<file path="config.mk">
export PLATFORM = asap7
export DESIGN_NAME = cosim_chan_sched
export DESIGN_NICKNAME = d
export VERILOG_FILES = /design/src/rtl/cosim_chan_sched.sv
export SDC_FILE = /design/constraint.sdc
export NUM_CORES = 1
export LEC_CHECK = 0
export BUFFER_PORTS_ARGS = -buffer_cell BUFx3_ASAP7_75t_R
export CORE_MARGIN = 1
export CORE_UTILIZATION = 45
export CORNER = WC
export DETAILED_ROUTE_END_ITERATION = 6
export PLACE_DENSITY = 0.68
export SLEW_MARGIN = 20
export SYNTH_ARGS = -nofsm -noshare
export SYNTH_HDL_FRONTEND = slang
export SYNTH_SLANG_ARGS = --single-unit
</file>
<file path="constraint.sdc">
# times in ps, capacitances in fF
create_clock -name clk -period 1460 [get_ports clk]
set_input_delay 365 -clock clk [delete_from_list [all_inputs] [get_ports clk]]
set_output_delay 365 -clock clk [all_outputs]
set_load 2 [all_outputs]
</file>
<file path="src/rtl/cosim_chan_sched.sv">
// Round-robin scheduler that serialises N requesters onto one export/import
// co-simulation channel, one outstanding transaction at a time.
module cosim_chan_sched #(
  parameter int N       = 4,
  parameter int DW      = 32,
  parameter int IDW     = 4,
  parameter int TIMEOUT = 1000
) (
  input  logic            clk,
  input  logic            rst,
  input  logic [N-1:0]    req_valid,
  output logic [N-1:0]    req_ready,
  input  logic [N*DW-1:0] req_data,
  output logic [N-1:0]    rsp_valid,
  output logic [DW-1:0]   rsp_data,
  output logic            rsp_err,
  output logic            exp_valid,
  input  logic            exp_ready,
  output logic [DW-1:0]   exp_data,
  output logic [IDW-1:0]  exp_id,
  input  logic            imp_valid,
  input  logic [DW-1:0]   imp_data,
  input  logic [IDW-1:0]  imp_id,
  output logic            busy,
  output logic [7:0]      stray_cnt
);

  typedef enum logic [1:0] {
    S_IDLE,
    S_EXPORT,
    S_WAIT_IMP,
    S_RESP
  } state_t;

  state_t         r_state;
  logic [IDW-1:0] r_ptr;
  logic [IDW-1:0] r_gnt;
  logic [DW-1:0]  r_data;
  logic [DW-1:0]  r_rsp_data;
  logic           r_rsp_err;
  logic [31:0]    r_timer;
  logic [7:0]     r_stray;

  logic [2*N-1:0] w_dbl;
  logic [N-1:0]   w_rot;
  logic           w_any;
  logic [IDW-1:0] w_first;
  logic [IDW:0]   w_sum;
  logic [IDW-1:0] w_idx;
  logic           w_match;

  // Rotate the request vector so bit 0 is the requester just after the last grant.
  assign w_dbl = {req_valid, req_valid};
  assign w_rot = N'(w_dbl >> (r_ptr + 1'b1));

  // NOTE: every variable assigned in always_comb gets a default first, so no path leaves it unassigned and no latch is inferred.
  always_comb begin
    w_any   = 1'b0;
    w_first = '0;
    for (int k = N - 1; k >= 0; k--) begin
      if (w_rot[k]) begin
        w_any   = 1'b1;
        w_first = IDW'(k);
      end
    end
    w_sum = {1'b0, r_ptr} + {1'b0, w_first} + 1'b1;
    if (w_sum >= (IDW + 1)'(N)) w_sum = w_sum - (IDW + 1)'(N);
    w_idx = w_sum[IDW-1:0];
  end

  assign w_match = (r_state == S_WAIT_IMP) && imp_valid && (imp_id == r_gnt);

  // NOTE: state registers use non-blocking assignments so every flop samples pre-edge values regardless of statement order.
  always_ff @(posedge clk) begin
    if (rst) begin
      r_state    <= S_IDLE;
      r_ptr      <= IDW'(N - 1);
      r_gnt      <= '0;
      r_data     <= '0;
      r_rsp_data <= '0;
      r_rsp_err  <= 1'b0;
      r_timer    <= '0;
      r_stray    <= '0;
    end else begin
      // Any import not matching the live transaction is dropped and counted.
      if (imp_valid && !w_match && (r_stray != 8'hFF)) r_stray <= r_stray + 8'd1;

      case (r_state)
        S_IDLE: begin
          if (w_any) begin
            r_gnt   <= w_idx;
            r_data  <= req_data[w_idx*DW +: DW];
            r_state <= S_EXPORT;
          end
        end
        S_EXPORT: begin
          if (exp_ready) begin
            r_timer <= '0;
            r_state <= S_WAIT_IMP;
          end
        end
        S_WAIT_IMP: begin
          r_timer <= r_timer + 32'd1;
          if (w_match) begin
            r_rsp_data <= imp_data;
            r_rsp_err  <= 1'b0;
            r_state    <= S_RESP;
          end else if ((TIMEOUT != 0) && (r_timer == 32'(TIMEOUT - 1))) begin
            r_rsp_data <= '0;
            r_rsp_err  <= 1'b1;
            r_state    <= S_RESP;
          end
        end
        S_RESP: begin
          r_ptr   <= r_gnt;
          r_state <= S_IDLE;
        end
        default: r_state <= S_IDLE;
      endcase
    end
  end

  assign req_ready = ((r_state == S_IDLE) && w_any) ? (N'(1) << w_idx) : '0;
  assign rsp_valid = (r_state == S_RESP) ? (N'(1) << r_gnt) : '0;
  assign rsp_data  = r_rsp_data;
  assign rsp_err   = r_rsp_err;
  assign exp_valid = (r_state == S_EXPORT);
  assign exp_data  = r_data;
  assign exp_id    = r_gnt;
  assign busy      = (r_state != S_IDLE);
  assign stray_cnt = r_stray;

endmodule

</file>
<file path="asap7_excerpts/config.mk">
# From asap7/config.mk (excerpt)
# A value set with ?= is a default, which the design's own settings replace.
export DONT_USE_CELLS          = *x1p*_ASAP7* *xp*_ASAP7*
export DONT_USE_CELLS          += SDF* ICG*
export IO_PLACER_H             ?= M4
export IO_PLACER_V             ?= M5
export PLACE_DENSITY ?= 0.60
export MIN_ROUTING_LAYER       ?= M2
export MIN_CLK_ROUTING_LAYER   ?= M4
export MAX_ROUTING_LAYER       ?= M7
</file>
<file path="asap7_excerpts/tech.lef">
# From asap7/lef/asap7_tech_1x_201209.lef (excerpt)
LAYER M1
  TYPE ROUTING ;
  DIRECTION VERTICAL ;
  PITCH 0.036 ;
  WIDTH 0.018 ;
END M1
LAYER M2
  TYPE ROUTING ;
  DIRECTION HORIZONTAL ;
  WIDTH 0.018 ;
  PITCH 0.045 0.036 ;
END M2
LAYER M3
  TYPE ROUTING ;
  DIRECTION VERTICAL ;
  PITCH 0.036 ;
  WIDTH 0.018 ;
END M3
LAYER M4
  TYPE ROUTING ;
  DIRECTION HORIZONTAL ;
  PITCH 0.048 ;
  WIDTH 0.024 ;
END M4
LAYER M5
  TYPE ROUTING ;
  DIRECTION VERTICAL ;
  PITCH 0.048 ;
  WIDTH 0.024 ;
END M5
LAYER M6
  TYPE ROUTING ;
  DIRECTION HORIZONTAL ;
  PITCH 0.064 ;
  WIDTH 0.032 ;
END M6
LAYER M7
  TYPE ROUTING ;
  DIRECTION VERTICAL ;
  PITCH 0.064 ;
  WIDTH 0.032 ;
  TYPE ROUTING ;
  DIRECTION VERTICAL ;
END M7
# From asap7/lef/asap7sc7p5t_28_R_1x_220121a.lef (excerpt)
SITE asap7sc7p5t
  CLASS CORE ;
  SIZE 0.054 BY 0.270 ;
END asap7sc7p5t
</file>
<file path="asap7_excerpts/setRC.tcl">
# From asap7/setRC.tcl (excerpt)
# Resistance in kohm and capacitance in fF, per um of wire. Final timing uses extracted values instead.
set_layer_rc -layer M2 -resistance 4.62311E-02 -capacitance 1.84542E-01
set_layer_rc -layer M3 -resistance 3.63251E-02 -capacitance 1.53955E-01
set_layer_rc -layer M4 -resistance 2.03083E-02 -capacitance 1.89434E-01
set_layer_rc -layer M5 -resistance 1.93005E-02 -capacitance 1.71593E-01
set_layer_rc -layer M6 -resistance 1.18619E-02 -capacitance 1.76146E-01
set_layer_rc -layer M7 -resistance 1.25311E-02 -capacitance 1.47030E-01
set_wire_rc -signal -resistance 3.23151E-02 -capacitance 1.73323E-01
set_wire_rc -clock -resistance 5.13971E-02 -capacitance 1.44549E-01
</file>
<file path="asap7_excerpts/cells.lib">
/* Parts of the Liberty data used for synthesis and timing (excerpt, values as in the source). It
   holds, for a selection of cell families, the type with the most instances after synthesis of run
   1. It also covers part of the worst setup path after layout of run 1. Some of that path's arcs
   have their delay table, with only the index points near the path's slews and loads. Of an arc's
   conditions, only those that set its delay on the path are kept. All files have the units and
   conditions of the first. Everything else is left out. */
/* asap7/lib/NLDM/asap7sc7p5t_AO_RVT_SS_nldm_211120.lib.gz */
library (asap7sc7p5t_AO_RVT_SS_nldm_211120) {
  delay_model : table_lookup;
  capacitive_load_unit (1,ff);
  leakage_power_unit : "1pW";
  time_unit : "1ps";
  voltage_unit : "1V";
  input_threshold_pct_fall : 50;
  input_threshold_pct_rise : 50;
  nom_temperature : 100;
  nom_voltage : 0.63;
  output_threshold_pct_fall : 50;
  output_threshold_pct_rise : 50;
  slew_lower_threshold_pct_fall : 10;
  slew_lower_threshold_pct_rise : 10;
  slew_upper_threshold_pct_fall : 90;
  slew_upper_threshold_pct_rise : 90;
  operating_conditions (PVT_0P63V_100C) {
    process : 1;
    temperature : 100;
    voltage : 0.63;
  }
  lu_table_template (delay_template_7x7_x1) {
    variable_1 : input_net_transition;
    variable_2 : total_output_net_capacitance;
  }
  cell (AO21x1_ASAP7_75t_R) {
    area : 0.08748;
    leakage_power () {
      value : 1595.57;
    }
    pin (Y) {
      direction : output;
      function : "(A1 * A2) + (B)";
      max_capacitance : 46.08;
    }
    pin (A1) {
      direction : input;
      capacitance : 0.514506;
    }
    pin (A2) {
      direction : input;
      capacitance : 0.528252;
    }
    pin (B) {
      direction : input;
      capacitance : 0.529141;
    }
  }
  cell (AO22x1_ASAP7_75t_R) {
    area : 0.13122;
    pin (Y) {
      direction : output;
      function : "(A1 * A2) + (B1 * B2)";
      max_capacitance : 46.08;
      timing () {
        related_pin : "B1";
        timing_sense : positive_unate;
        timing_type : combinational;
        when : "(!A1 * A2 * B2)";
        cell_fall (delay_template_7x7_x1) {
          index_1 ("20, 40, 80");
          index_2 ("0.72, 1.44, 2.88");
          values ( \
            "41.4585, 46.5315, 54.9973", \
            "47.8539, 52.953, 61.3617", \
            "58.5757, 63.8016, 72.3839" \
          );
        }
      }
    }
    pin (A1) {
      direction : input;
      capacitance : 0.347415;
    }
    pin (A2) {
      direction : input;
      capacitance : 0.380679;
    }
    pin (B1) {
      direction : input;
      capacitance : 0.36981;
    }
    pin (B2) {
      direction : input;
      capacitance : 0.395381;
    }
  }
}
/* asap7/lib/NLDM/asap7sc7p5t_INVBUF_RVT_SS_nldm_220122.lib.gz */
library (asap7sc7p5t_INVBUF_RVT_SS_nldm_211120) {
  lu_table_template (delay_template_7x7_x1) {
    variable_1 : input_net_transition;
    variable_2 : total_output_net_capacitance;
  }
  cell (BUFx3_ASAP7_75t_R) {
    area : 0.08748;
    pin (Y) {
      direction : output;
      function : "A";
      max_capacitance : 92.16;
      timing () {
        related_pin : "A";
        timing_sense : positive_unate;
        timing_type : combinational;
        cell_rise (delay_template_7x7_x1) {
          index_1 ("5, 10");
          index_2 ("1.44, 2.88, 5.76");
          values ( \
            "21.6123, 25.3873, 32.0785", \
            "23.3848, 27.1437, 33.8478" \
          );
        }
      }
    }
    pin (A) {
      direction : input;
      capacitance : 0.587707;
    }
  }
  cell (INVx1_ASAP7_75t_R) {
    area : 0.04374;
    leakage_power () {
      value : 707.158;
    }
    pin (Y) {
      direction : output;
      function : "!A";
      max_capacitance : 46.08;
    }
    pin (A) {
      direction : input;
      capacitance : 0.578766;
    }
  }
}
/* asap7/lib/NLDM/asap7sc7p5t_OA_RVT_SS_nldm_211120.lib.gz */
library (asap7sc7p5t_OA_RVT_SS_nldm_211120) {
  lu_table_template (delay_template_7x7_x1) {
    variable_1 : input_net_transition;
    variable_2 : total_output_net_capacitance;
  }
  cell (OAI21x1_ASAP7_75t_R) {
    area : 0.11664;
    pin (Y) {
      direction : output;
      function : "(!A1 * !A2) + (!B)";
      max_capacitance : 46.08;
      timing () {
        related_pin : "B";
        timing_sense : negative_unate;
        timing_type : combinational;
        when : "(!A1 * A2)";
        cell_fall (delay_template_7x7_x1) {
          index_1 ("20, 40, 80");
          index_2 ("1.44, 2.88");
          values ( \
            "19.6217, 26.0018", \
            "25.5968, 32.918", \
            "33.9448, 43.7124" \
          );
        }
      }
    }
    pin (A1) {
      direction : input;
      capacitance : 1.02824;
    }
    pin (A2) {
      direction : input;
      capacitance : 0.874367;
    }
    pin (B) {
      direction : input;
      capacitance : 1.16756;
    }
  }
}
/* asap7/lib/NLDM/asap7sc7p5t_SEQ_RVT_SS_nldm_220123.lib */
library (asap7sc7p5t_SEQ_RVT_SS_nldm_220123) {
  cell (DFFHQNx1_ASAP7_75t_R) {
    area : 0.2916;
    leakage_power () {
      value : 3148.24;
    }
    pin (QN) {
      direction : output;
      function : "IQN";
      max_capacitance : 46.08;
    }
    pin (CLK) {
      direction : input;
      capacitance : 0.446638;
    }
    pin (D) {
      direction : input;
      capacitance : 0.524726;
    }
    ff (IQN,IQNN) {
      clocked_on : "CLK";
      next_state : "!D";
    }
  }
}
/* asap7/lib/NLDM/asap7sc7p5t_SIMPLE_RVT_SS_nldm_211120.lib.gz */
library (asap7sc7p5t_SIMPLE_RVT_SS_nldm_211120) {
  lu_table_template (delay_template_7x7_x1) {
    variable_1 : input_net_transition;
    variable_2 : total_output_net_capacitance;
  }
  cell (AND2x2_ASAP7_75t_R) {
    area : 0.08748;
    leakage_power () {
      value : 2258.46;
    }
    pin (Y) {
      direction : output;
      function : "(A * B)";
      max_capacitance : 92.16;
    }
    pin (A) {
      direction : input;
      capacitance : 0.447496;
    }
    pin (B) {
      direction : input;
      capacitance : 0.490388;
    }
  }
  cell (NAND2x1_ASAP7_75t_R) {
    area : 0.08748;
    pin (Y) {
      direction : output;
      function : "(!A) + (!B)";
      max_capacitance : 46.08;
      timing () {
        related_pin : "B";
        timing_sense : negative_unate;
        timing_type : combinational;
        cell_rise (delay_template_7x7_x1) {
          index_1 ("80, 160");
          index_2 ("1.44, 2.88, 5.76");
          values ( \
            "39.3122, 52.6255, 72.7843", \
            "53.0757, 71.5333, 99.1841" \
          );
        }
      }
    }
    pin (A) {
      direction : input;
      capacitance : 0.924899;
    }
    pin (B) {
      direction : input;
      capacitance : 0.924444;
    }
  }
  cell (NOR2x1_ASAP7_75t_R) {
    area : 0.08748;
    pin (Y) {
      direction : output;
      function : "(!A * !B)";
      max_capacitance : 46.08;
      timing () {
        related_pin : "B";
        timing_sense : negative_unate;
        timing_type : combinational;
        cell_fall (delay_template_7x7_x1) {
          index_1 ("20, 40");
          index_2 ("0.72, 1.44, 2.88");
          values ( \
            "15.4593, 19.281, 26.4083", \
            "20.5977, 25.8017, 33.9297" \
          );
        }
      }
    }
    pin (A) {
      direction : input;
      capacitance : 0.940205;
    }
    pin (B) {
      direction : input;
      capacitance : 0.955654;
    }
  }
}
</file>
# --- Use of the excerpt's cells after synthesis of run 1 ---
synth_cell_usage:
  columns: ["cell_type", "n", "total_area_um2"]
  rows:
  - ["AO21x1", 118, 10.323]
  - ["INVx1", 116, 5.074]
  - ["DFFHQNx1", 115, 33.534]
  - ["AND2x2", 107, 9.360]
  - ["NOR2x1", 53, 4.636]
  - ["NAND2x1", 37, 3.237]
  - ["OAI21x1", 13, 1.516]
  - ["AO22x1", 1, 0.131]
  - ["BUFx3", 1, 0.087]
  - ["types not in the excerpt (21)", 378, 36.931]
  - ["all cells", 939, 104.830]

# --- Slew, load and delay along the final worst setup path of run 1 ---
# Extracted parasitics: loads include the wires, and delays are computed at the effective capacitance, not at the whole load.
layout_launch:
  path_kind: "input-to-output"
  port_arrival_ps: 365.0
layout_arcs:
  columns: ["cell_type", "arc", "edge_in_out", "wire_delay_in_ps", "input_slew_ps", "fanout", "load_fF", "cell_delay_ps", "out_arrival_ps"]
  rows:
  - ["BUFx3", "A->Y", "rise->rise", 0.0, 0.1, 4, 3.50, 25.0, 390.0]
  - ["NOR2x1", "B->Y", "rise->fall", 0.3, 23.2, 2, 1.28, 19.4, 409.7]
  - ["AO22x1", "B1->Y", "fall->fall", 0.1, 49.3, 3, 2.20, 59.8, 469.6]
  - ["AOI21x1", "A2->Y", "fall->rise", 0.3, 34.7, 2, 1.69, 28.5, 498.4]
  - ["OAI21x1", "B->Y", "rise->fall", 0.2, 58.3, 3, 1.53, 29.9, 528.5]
  - ["AO21x1", "A2->Y", "fall->fall", 0.1, 31.9, 9, 6.99, 68.4, 597.0]
  - ["NAND2x1", "B->Y", "fall->rise", 0.3, 80.2, 1, 1.92, 43.8, 641.0]
  - ["FAx1", "B->SN", "rise->fall", 0.1, 59.1, 4, 3.43, 154.4, 795.5]
  - ["INVx2", "A->Y", "fall->rise", 0.1, 164.9, 2, 1.78, 36.3, 832.0]
  - ["NOR2x1", "A->Y", "rise->fall", 0.2, 48.4, 7, 4.71, 47.7, 879.9]
  - ["AND3x1", "C->Y", "fall->fall", 0.5, 61.3, 1, 0.90, 39.9, 920.3]
  - ["BUFx3", "A->Y", "fall->fall", 0.1, 17.9, 1, 2.18, 31.0, 951.4]
layout_capture:
  arrival_ps: 951.6
  required_ps: 1095.0
  slack_ps: 143.4

==> run_results.csv, run 1 <==
group,metric,value,unit
status,status,"complete, no violations",
clocking,clk_path_buf_depth,2,
synth,ys_seq_elements,115,
timing,tns,0,ps
hold_path,holdCritPathClass,"reg -> reg",
drt,wire_per_inst,1.99,um
critical_path,path_buf_inv,3,
synth,synth-compound-area-share,22.7,%
synth,async_reset_ff_share,0,%
global_routing,gr-total-overflow,0,
floorplan,ios,259,
timing,fin_crit,1317,ps
synth,synth_xor_area_share,2.14,%
hold_path,hp-start,"rsp_err$_SDFFE_PP0P_",
job,maxCapViolCount,0,
synth,ys.flop_type,"DFFHQNx1",
cells_and_area,diodes,0,
timing,hold_viol,0,
cells_and_area,syn2layout_area_growth,24.7,%
clocking,cts_root_buf,"BUFx4",
cells_and_area,nets,1297,
floorplan,chipHeight,17.3,um
critical_path,r2r_start,"r_ptr[0]$_SDFFE_PP1P_",
synth,synth.avg_cell_area,0.112,um^2
clocking,hold_buffers,0,
clocking,h-tree-depth,4,
global_routing,grt_util_all_layers,10.0,%
critical_path,cpPeakStageDelay,154,ps
cells_and_area,final_area,131,um^2
cells_and_area,n_fill_cell,1292,
drt,vias_per_cell,6.79,
cells_and_area,final-seq-area,33.5,um^2
critical_path,endpoint_kind,"output port",
timing,slew_viol_final,0,
timing,finalSetupViolations,0,
placed_design,gp_congestion,0.560,
synth,synth-adder-area-share,0.195,%
drt,drtIter0Drc,144,
critical_path,worstPathRequired,1095,ps
timing,clock_skew,9.74,ps
synth,yosysSeqAreaShare,32.0,%
critical_path,crit_chain,"BUFx3 -> NOR2x1 -> AO22x1 -> AOI21x1 -> OAI21x1 -> AO21x1 -> NAND2x1 -> FAx1 -> INVx2 -> NOR2x1 -> AND3x1 -> BUFx3",
clocking,cts.sinks,115,
clocking,path_clk_slew,23,ps
critical_path,critPathMaxFanout,9,
pwr,p_leak,1.85,uW
critical_path,path_delay_family,"compound AO/OA/AOI/OAI gates",
global_routing,first_global_vias,7869,
synth,synth_area_leaders,"DFFHQNx1, AO21x1, AND2x2, BUFx2, OR2x2",
synth,ys_types,30,
timing,worst_pin_slew,239,ps
drt,drc_errors,0,
drt,vias,8477,
synth,syn-instance-count,939,
placed_design,port_buffers,258,
floorplan,dieArea,298,um^2
critical_path,critPathArrivalTime,952,ps
synth,synth_top_area_share,32.0,%
synth,synth_area_leader_cell,"DFFHQNx1",
clocking,post_cts_resized,0,
critical_path,cp-startpoint,"req_valid[3]",
clocking,insertion_delay,125,ps
placed_design,place_area,124,um^2
synth,yosys_warnings,1,
clocking,tritoncts,"done",
pwr,p_per_area,2100,mW/mm^2
floorplan,initial_core_util,45.5,%
drt,drtAntennaViolNets,0,
clocking,cts_setup_buffers,0,
synth,synth_area,105,um^2
global_routing,grt_max_degree,62,
floorplan,rows,56,
drt,drt-pass1-iter-count,4,
synth,syn_nets,1112,
timing,post-route-period-util,90.2,%
global_routing,grt_pass1_wl,3.91,mm
synth,synth_simple_gate_area_share,31.3,%
critical_path,startpoint_type,"input pin",
pwr,ir_drop,0.795,mV
clocking,numCtsBuffers,17,
synth,synth_comb_area_leader,"simple AND/OR/NAND/NOR gates",
critical_path,slowest_stage,"FAx1",
timing,rsz0062_at_grt,"false",
floorplan,coreArea,230,um^2
placed_design,dp_hpwl,1.83,mm
cells_and_area,multiInputGateArea,59.0,um^2
drt,routed_wl,2.49,mm
cells_and_area,drive_above_1_share,46.4,%
timing,max_slew_margin,25.2,%
timing,fmax,0.760,GHz
floorplan,die_x,17.3,um
critical_path,crit_type,"in -> out",
-- worst paths after layout --
| path | end | slack (ps) | depth (start not counted) |
|---|---|---|---|
| worst max-delay path | req_ready[1] | 143 | 12 |
| worst min-delay path | rsp_err$_SDFFE_PP0P_ | 87 | 1 |
| worst max register to register | exp_data[9]$_SDFFE_PP0P_ | 474 | 12 |
| worst min register to register | rsp_err$_SDFFE_PP0P_ | 87 | 1 |
-- cell families (layout without fill, tap and decap cells) --
family / after synthesis / in the layout
AO/OA/AOI/OAI: 228 / 228
AND/OR/NAND/NOR: 366 / 366
buffers and inverters: 215 / 413
XOR/XNOR: 14 / 14
flip-flops: 115 / 115
adder cells (fa/ha/maj): 1 / 1
-- sequential cells by signal, summed over array words and instances (netlist names) --
signal,flops
exp_id,4
r_ptr,4
r_state,2
r_timer,32
stray_cnt,8
exp_data,32
rsp_err,1
rsp_data,32
-- cells in the mapped netlist (11+ instances only) --
| master | count |
|---|---|
| OA211x2 | 11 |
| NAND2x1 | 37 |
| AOI21x1 | 15 |
| AND2x2 | 107 |
| AO32x1 | 33 |
| AND3x1 | 26 |
| AO21x1 | 118 |
| BUFx2 | 98 |
| OR2x2 | 72 |
| NOR2x1 | 53 |
| OAI21x1 | 13 |
| OA21x2 | 18 |
| DFFHQNx1 | 115 |
| INVx1 | 116 |
| OR3x1 | 36 |
-- power by group --
group / internal [uW] / switching, uW / total [uW]
combinational: 48.9 / 39.2 / 89.5
clock: 57.2 / 37.0 / 94.3
sequential: 85.7 / 4.04 / 90.0
total: 192 / 80.2 / 274
-- layout by cell type (no fill, tap or decap), types with 11 or more instances in the layout --
cell type,count
BUFx10,18
OAI21x1,13
INVx1,114
OR2x2,72
BUFx3,260
OA211x2,11
AO21x1,117
AND3x1,26
OR3x1,36
AOI21x1,15
NOR2x1,53
DFFHQNx1,115
NAND2x1,37
OA21x2,18
AND2x2,107
AO32x1,33
-- per-stage QoR --
step           cells  setup WS [ps]  power, uW  hold slack (ps)  util [%]
5_1_grt         1249            107        282             90.1      56.8
6_report        1249            143        274             87.5      56.8
3_3_place_gp    1217            159        182             87.0      53.9
2_1_floorplan    939            244        164             83.2         -
4_1_cts         1249            147        276             89.1      56.8
3_5_place_dp    1217            147        182             87.9      53.9
-- routing by layer --
layer | track usage [%] | vias up | wire, um
M4 | 3.18 | 175 | 246
M3 | 17.8 | 541 | 1080
M7 | 0 | - | 0
M6 | 0 | 0 | 0
M2 | 23.3 | 4305 | 966
M5 | 5.46 | 0 | 199
M1 | - | 3456 | -
-- final cells by class --
class	count	share of cell area, %
clock inverter	11	1.57
clock buffer	21	3.56
inverter	116	3.90
sequential	115	25.7
tap	112	2.50
timing repair buffer	265	17.7
multi-input combinational	609	45.1
(Power assumes the default switching activity.)
==> run 2, diff against run 1 <==
--- a/config.mk
+++ b/config.mk
@@ -7,10 +7,10 @@
 export LEC_CHECK = 0
 export BUFFER_PORTS_ARGS = -buffer_cell BUFx3_ASAP7_75t_R
 export CORE_MARGIN = 1
-export CORE_UTILIZATION = 45
+export CORE_UTILIZATION = 57
 export CORNER = WC
 export DETAILED_ROUTE_END_ITERATION = 6
-export PLACE_DENSITY = 0.68
+export PLACE_DENSITY = 0.84
 export SLEW_MARGIN = 20
 export SYNTH_ARGS = -nofsm -noshare
 export SYNTH_HDL_FRONTEND = slang
==> run_results.csv, run 2 (synthesis gave the netlist of run 1 again) <==
group,metric,value,unit
drt,drtAntennaViolNets,0,
pwr,p_per_area,2180,mW/mm^2
job,maxCapViolCount,0,
floorplan,coreArea,179,um^2
placed_design,place_area,124,um^2
pwr,pwr-share-seq,31.6,%
timing,max_slew_margin,33.7,%
critical_path,critPathMaxFanout,14,
cells_and_area,nets,1300,
global_routing,grt_util_all_layers,12.1,%
pwr,p_switching,78.4,uW
global_routing,grt_util_m3,22.7,%
critical_path,startpoint_type,"input pin",
pwr,ir_drop,1.03,mV
drt,drtIter0Drc,246,
pwr,clkPwrFrac,36.5,%
floorplan,dieArea,242,um^2
timing,fin_crit,1317,ps
floorplan,die_x,15.6,um
critical_path,worstPathRequired,1095,ps
global_routing,m4_usage,4.17,%
cells_and_area,layout.cells.non_filler,1238,
timing,fmax,0.760,GHz
clocking,cts_setup_buffers,0,
critical_path,critPathArrivalTime,952,ps
clocking,hold_buffers,0,
drt,drt-pass1-iter-count,4,
critical_path,endpoint_kind,"output port",
timing,tns,0,ps
drt,routed_wl,2.47,mm
global_routing,gr-usage-m2,26.8,%
clocking,numCtsBuffers,17,
clocking,path_clk_slew,23,ps
timing,slew_viol_final,0,
placed_design,post-place-ws,146,ps
clocking,cts.sinks,115,
clocking,insertion_delay,123,ps
timing,clock_skew,8.48,ps
clocking,post_cts_resized,0,
clocking,cts_root_buf,"BUFx4",
global_routing,first_global_vias,8148,
drt,wire_per_inst,1.99,um
status,status,"complete, no violations",
pwr,sw_frac_of_total,27.5,%
drt,vias_per_cell,6.95,
drt,vias,8603,
pwr,p_leak,1.88,uW
cells_and_area,syn2layout_area_growth,24.9,%
placed_design,port_buffers,258,
global_routing,grt_pass1_wl,3.85,mm
clocking,h-tree-depth,4,
cells_and_area,final_area,131,um^2
clocking,tritoncts,"done",
critical_path,crit_type,"in -> out",
placed_design,dp_hpwl,1.84,mm
floorplan,ios,259,
clocking,clk_path_buf_depth,2,
cells_and_area,mostFrequentLayoutCells,"BUFx3, AO21x1, DFFHQNx1",
floorplan,rows,49,
timing,worst_pin_slew,212,ps
cells_and_area,final_common_cell,"BUFx3",
floorplan,chipHeight,15.6,um
global_routing,busiest_layer,"M2",
pwr,combPwrFrac,31.9,%
timing,post-route-period-util,90.2,%
pwr,internal_power,205,uW
timing,rsz0062_at_grt,"false",
hold_path,holdCritPathClass,"reg -> reg",
cells_and_area,drive_above_1_share,46.5,%
global_routing,grt_max_degree,50,
timing,finalSetupViolations,0,
drt,drc_errors,0,
global_routing,gr-total-overflow,0,
timing,hold_viol,0,
placed_design,post-place-cells,1204,
floorplan,initial_core_util,58.7,%
placed_design,gp_congestion,0.588,
timing,fin_ws,143,ps
cells_and_area,diodes,0,
run 2: path summary, 6_finish.rpt:
kind / startpoint / end / slack (ps) / cells past startpoint
worst max register to register: r_ptr[0]$_SDFFE_PP1P_ / exp_data[20]$_SDFFE_PP0P_ / 471 / 15
worst min-delay path: rsp_err$_SDFFE_PP0P_ / rsp_err$_SDFFE_PP0P_ / 90 / 1
worst min register to register: rsp_err$_SDFFE_PP0P_ / rsp_err$_SDFFE_PP0P_ / 90 / 1
worst max-delay path: req_valid[3] / req_ready[0] / 143 / 12
run 2: metrics by stage:
| stage | hold slack [ps] | power [uW] | util (%) |
|---|---|---|---|
| after floorplan | 83.2 | 164 | - |
| after global placement | 86.5 | 182 | 69.2 |
| after detailed placement | 88.4 | 182 | 69.2 |
| after CTS | 90.1 | 285 | 73.1 |
| after global routing | 93.4 | 293 | 73.3 |
| final | 90.4 | 285 | 73.3 |
run 2: power by group through the flow:
stage / clock network (uW) / registers, uW / logic, uW
finish: 104 / 90.1 / 91.0
global placement: 0 / 92.6 / 89.1
floorplan: 0 / 91.0 / 72.9
global route: 108 / 90.5 / 94.9
detailed placement: 0 / 92.6 / 89.5
CTS: 105 / 90.1 / 89.9
run 2: metal layers:
layer	vias to the layer above	wire, um
M7	-	0
M6	0	0
M5	0	191
M4	181	292
M3	597	1110
M2	4363	876
M1	3462	-
run 2: worst max-delay path: stages:
cell and delay, ps:
BUFx3 25, NOR2x1 20, AO22x1 61, AOI21x1 29, OAI21x1 31, AO21x1 68
NAND2x1 43, FAx1 106, INVx2 65, NOR2x1 63, AND3x1 41, BUFx3 30
run 2: layout make-up:
| class | count | area, um^2 |
|---|---|---|
| clock inverters | 7 | 0.962 |
| repair buffers | 268 | 23.6 |
| inverters | 116 | 5.10 |
| multi-input cells | 609 | 59.0 |
| flip-flops and latches | 115 | 33.5 |
| well taps | 98 | 2.86 |
| clock buffers | 25 | 5.85 |
| fillers | 1003 | 47.7 |
==> run 3, diff against run 2 <==
--- a/config.mk
+++ b/config.mk
@@ -5,9 +5,10 @@
 export SDC_FILE = /design/constraint.sdc
 export NUM_CORES = 1
 export LEC_CHECK = 0
+export ABC_AREA = 1
 export BUFFER_PORTS_ARGS = -buffer_cell BUFx3_ASAP7_75t_R
 export CORE_MARGIN = 1
-export CORE_UTILIZATION = 57
+export CORE_UTILIZATION = 58
 export CORNER = WC
 export DETAILED_ROUTE_END_ITERATION = 6
 export PLACE_DENSITY = 0.84
==> run_results.csv, run 3 <==
group,metric,value,unit
drt,drc_errors,0,
critical_path,critPathArrivalTime,982,ps
floorplan,ios,259,
critical_path,cpPeakStageDelay,55,ps
critical_path,cp-startpoint,"req_valid[3]",
clocking,cts_setup_buffers,0,
synth,async_reset_ff_share,0,%
drt,vias,9040,
timing,clock_skew,8.87,ps
placed_design,dp_hpwl,1.96,mm
clocking,h-tree-depth,4,
cells_and_area,nets,1384,
floorplan,coreArea,193,um^2
clocking,tritoncts,"done",
timing,hold_viol,0,
critical_path,r2r_start,"r_ptr[0]$_SDFFE_PP1P_",
timing,slew_viol_final,0,
critical_path,critPathMaxFanout,10,
critical_path,crit_chain,"BUFx3 -> NAND2x1 -> NAND2x1 -> NAND3x1 -> AOI21x1 -> INVx2 -> OAI21x1 -> AOI21x1 -> INVx1 -> FAx1 -> NAND2x1 -> AND2x2 -> INVx1 -> OAI21x1 -> INVx2 -> AND3x1 -> BUFx3",
drt,routed_wl,2.54,mm
cells_and_area,mostFrequentLayoutCells,"BUFx3, INVx1, AOI21x1",
clocking,cts.sinks,115,
job,maxCapViolCount,0,
synth,syn-instance-count,986,
global_routing,grt_util_m3,22.9,%
critical_path,r2r_cells,16,
timing,post-route-period-util,92.3,%
clocking,path_clk_slew,22,ps
clocking,post_cts_resized,0,
synth,yosys.cell_count.top_type,"INVx1",
synth,synth_area_leaders,"DFFHQNx1, AOI21x1, OAI21x1, NAND2x1, NOR2x1",
hold_path,hp-start,"stray_cnt[4]$_SDFFE_PP0P_",
global_routing,grt_max_degree,66,
critical_path,endpoint_kind,"output port",
synth,synth_area_leader_cell,"DFFHQNx1",
floorplan,dieArea,256,um^2
drt,wire_per_inst,1.92,um
critical_path,startpoint_type,"input pin",
synth,synth.avg_cell_area,0.116,um^2
drt,drtAntennaViolNets,0,
placed_design,gp_congestion,0.600,
global_routing,gr-total-overflow,0,
timing,worst_pin_slew,234,ps
placed_design,port_buffers,258,
synth,yosys_warnings,1,
cells_and_area,layout.cells.non_filler,1326,
global_routing,gr-usage-m2,25.0,%
synth,ys.flop_type,"DFFHQNx1",
timing,fmax,0.742,GHz
global_routing,m4_usage,7.24,%
status,status,"complete, no violations",
timing,fin_crit,1347,ps
global_routing,grt_util_all_layers,12.1,%
global_routing,busiest_layer,"M2",
clocking,clk_path_buf_depth,2,
global_routing,grt_pass1_wl,4.08,mm
drt,drtIter0Drc,190,
floorplan,initial_core_util,59.2,%
cells_and_area,final_common_cell,"BUFx3",
clocking,insertion_delay,123,ps
clocking,numCtsBuffers,17,
cells_and_area,diodes,0,
hold_path,holdPathStages,1,
synth,syn_nets,1159,
floorplan,die_x,16.0,um
floorplan,rows,51,
timing,fin_hold_ws,78.5,ps
floorplan,chipHeight,16.0,um
timing,tns,0,ps
pwr,p_per_area,2040,mW/mm^2
clocking,hold_buffers,0,
pwr,p_leak,1.90,uW
cells_and_area,n_fill_cell,1054,
timing,finalSetupViolations,0,
synth,yosysSeqAreaShare,29.4,%
synth,synth_area,114,um^2
critical_path,cp_common_cell,"NAND2x1",
synth,synth_top_area_share,29.4,%
critical_path,crit_type,"in -> out",
timing,max_slew_margin,27.0,%
synth,ys_seq_elements,115,
clocking,cts_root_buf,"BUFx4",
synth,ys_types,35,
cells_and_area,syn2layout_area_growth,24.9,%
critical_path,worstPathRequired,1095,ps
hold_path,holdCritPathClass,"reg -> reg",
placed_design,post-place-cells,1288,
pwr,ir_drop,0.900,mV
drt,drt-pass1-iter-count,3,
critical_path,slowest_stage,"AOI21x1",
global_routing,first_global_vias,8527,
synth,synth_top_cells_by_count,"INVx1, AOI21x1, DFFHQNx1",
drt,vias_per_cell,6.82,
timing,rsz0062_at_grt,"false",
cells_and_area,drive_above_1_share,36.0,%
[run 3: changes by cell type after synthesis, sizes merged, moves of 15 or more]
cell / change
AND2: -26
NOR2: +37
INV: +18
OR2: -71
NAND2: +56
OAI21: +78
BUF: -30
OR3: -15
AO21: -81
AO32: -30
AOI21: +109
[run 3: critical path: cells and delay by family]
family / cells / cell delay [ps]
adder cells (fa/ha/maj): 1 / 46
AND/OR/NAND/NOR: 6 / 194
buffers and inverters: 6 / 226
AO/OA/AOI/OAI: 4 / 148
[run 3: final timing paths]
| check | slack [ps] | to |
|---|---|---|
| hold reg to reg | 79 | stray_cnt[4]$_SDFFE_PP0P_ |
| setup / recovery | 113 | req_ready[1] |
| hold / removal | 79 | stray_cnt[4]$_SDFFE_PP0P_ |
| setup reg to reg | 483 | exp_data[3]$_SDFFE_PP0P_ |
[run 3: routing by layer]
layer / vias up / routed length, um
M7: - / 0
M6: 0 / 0
M5: 2 / 129
M4: 138 / 361
M3: 544 / 1200
M2: 4682 / 853
M1: 3674 / -
[run 3: where the power goes]
part | total [uW] | internal [uW] | switching, uW
Combinational | 108 | 46.3 | 60.5
Clock | 94.0 | 59.7 | 34.2
Sequential | 87.4 | 83.9 | 3.19
Total | 290 | 190 | 97.9
[run 3: final cells by class]
cell class | count | area, um^2 | share of cell area (%)
clock buffer | 22 | 4.96 | 3.48
clock inverter | 10 | 1.37 | 0.963
multi-input combinational | 668 | 68.9 | 48.4
inverter | 134 | 6.05 | 4.25
timing repair buffer | 275 | 24.5 | 17.2
tap | 102 | 2.97 | 2.09
sequential | 115 | 33.5 | 23.6
[run 3: cell families (layout without fill, tap and decap cells)]
logic type | count (synthesis) | in the layout | synth area share, %
buffers and inverters | 203 | 441 | 10.1
adder cells (fa/ha/maj) | 1 | 1 | 0.179
AND/OR/NAND/NOR | 359 | 359 | 29.0
XOR/XNOR | 9 | 9 | 1.27
flip-flops | 115 | 115 | 29.4
AO/OA/AOI/OAI | 299 | 299 | 30.0
[run 3: through the flow]
stage               setup WS [ps]  power, uW  util (%)  cell area [um^2]
finish                        113        290      73.9               142
global route                 82.9        299      73.9               142
CTS                           113        290      73.4               141
detailed placement            114        197      70.1               135
global placement              126        197      70.1               135
floorplan                     175        174         -               114
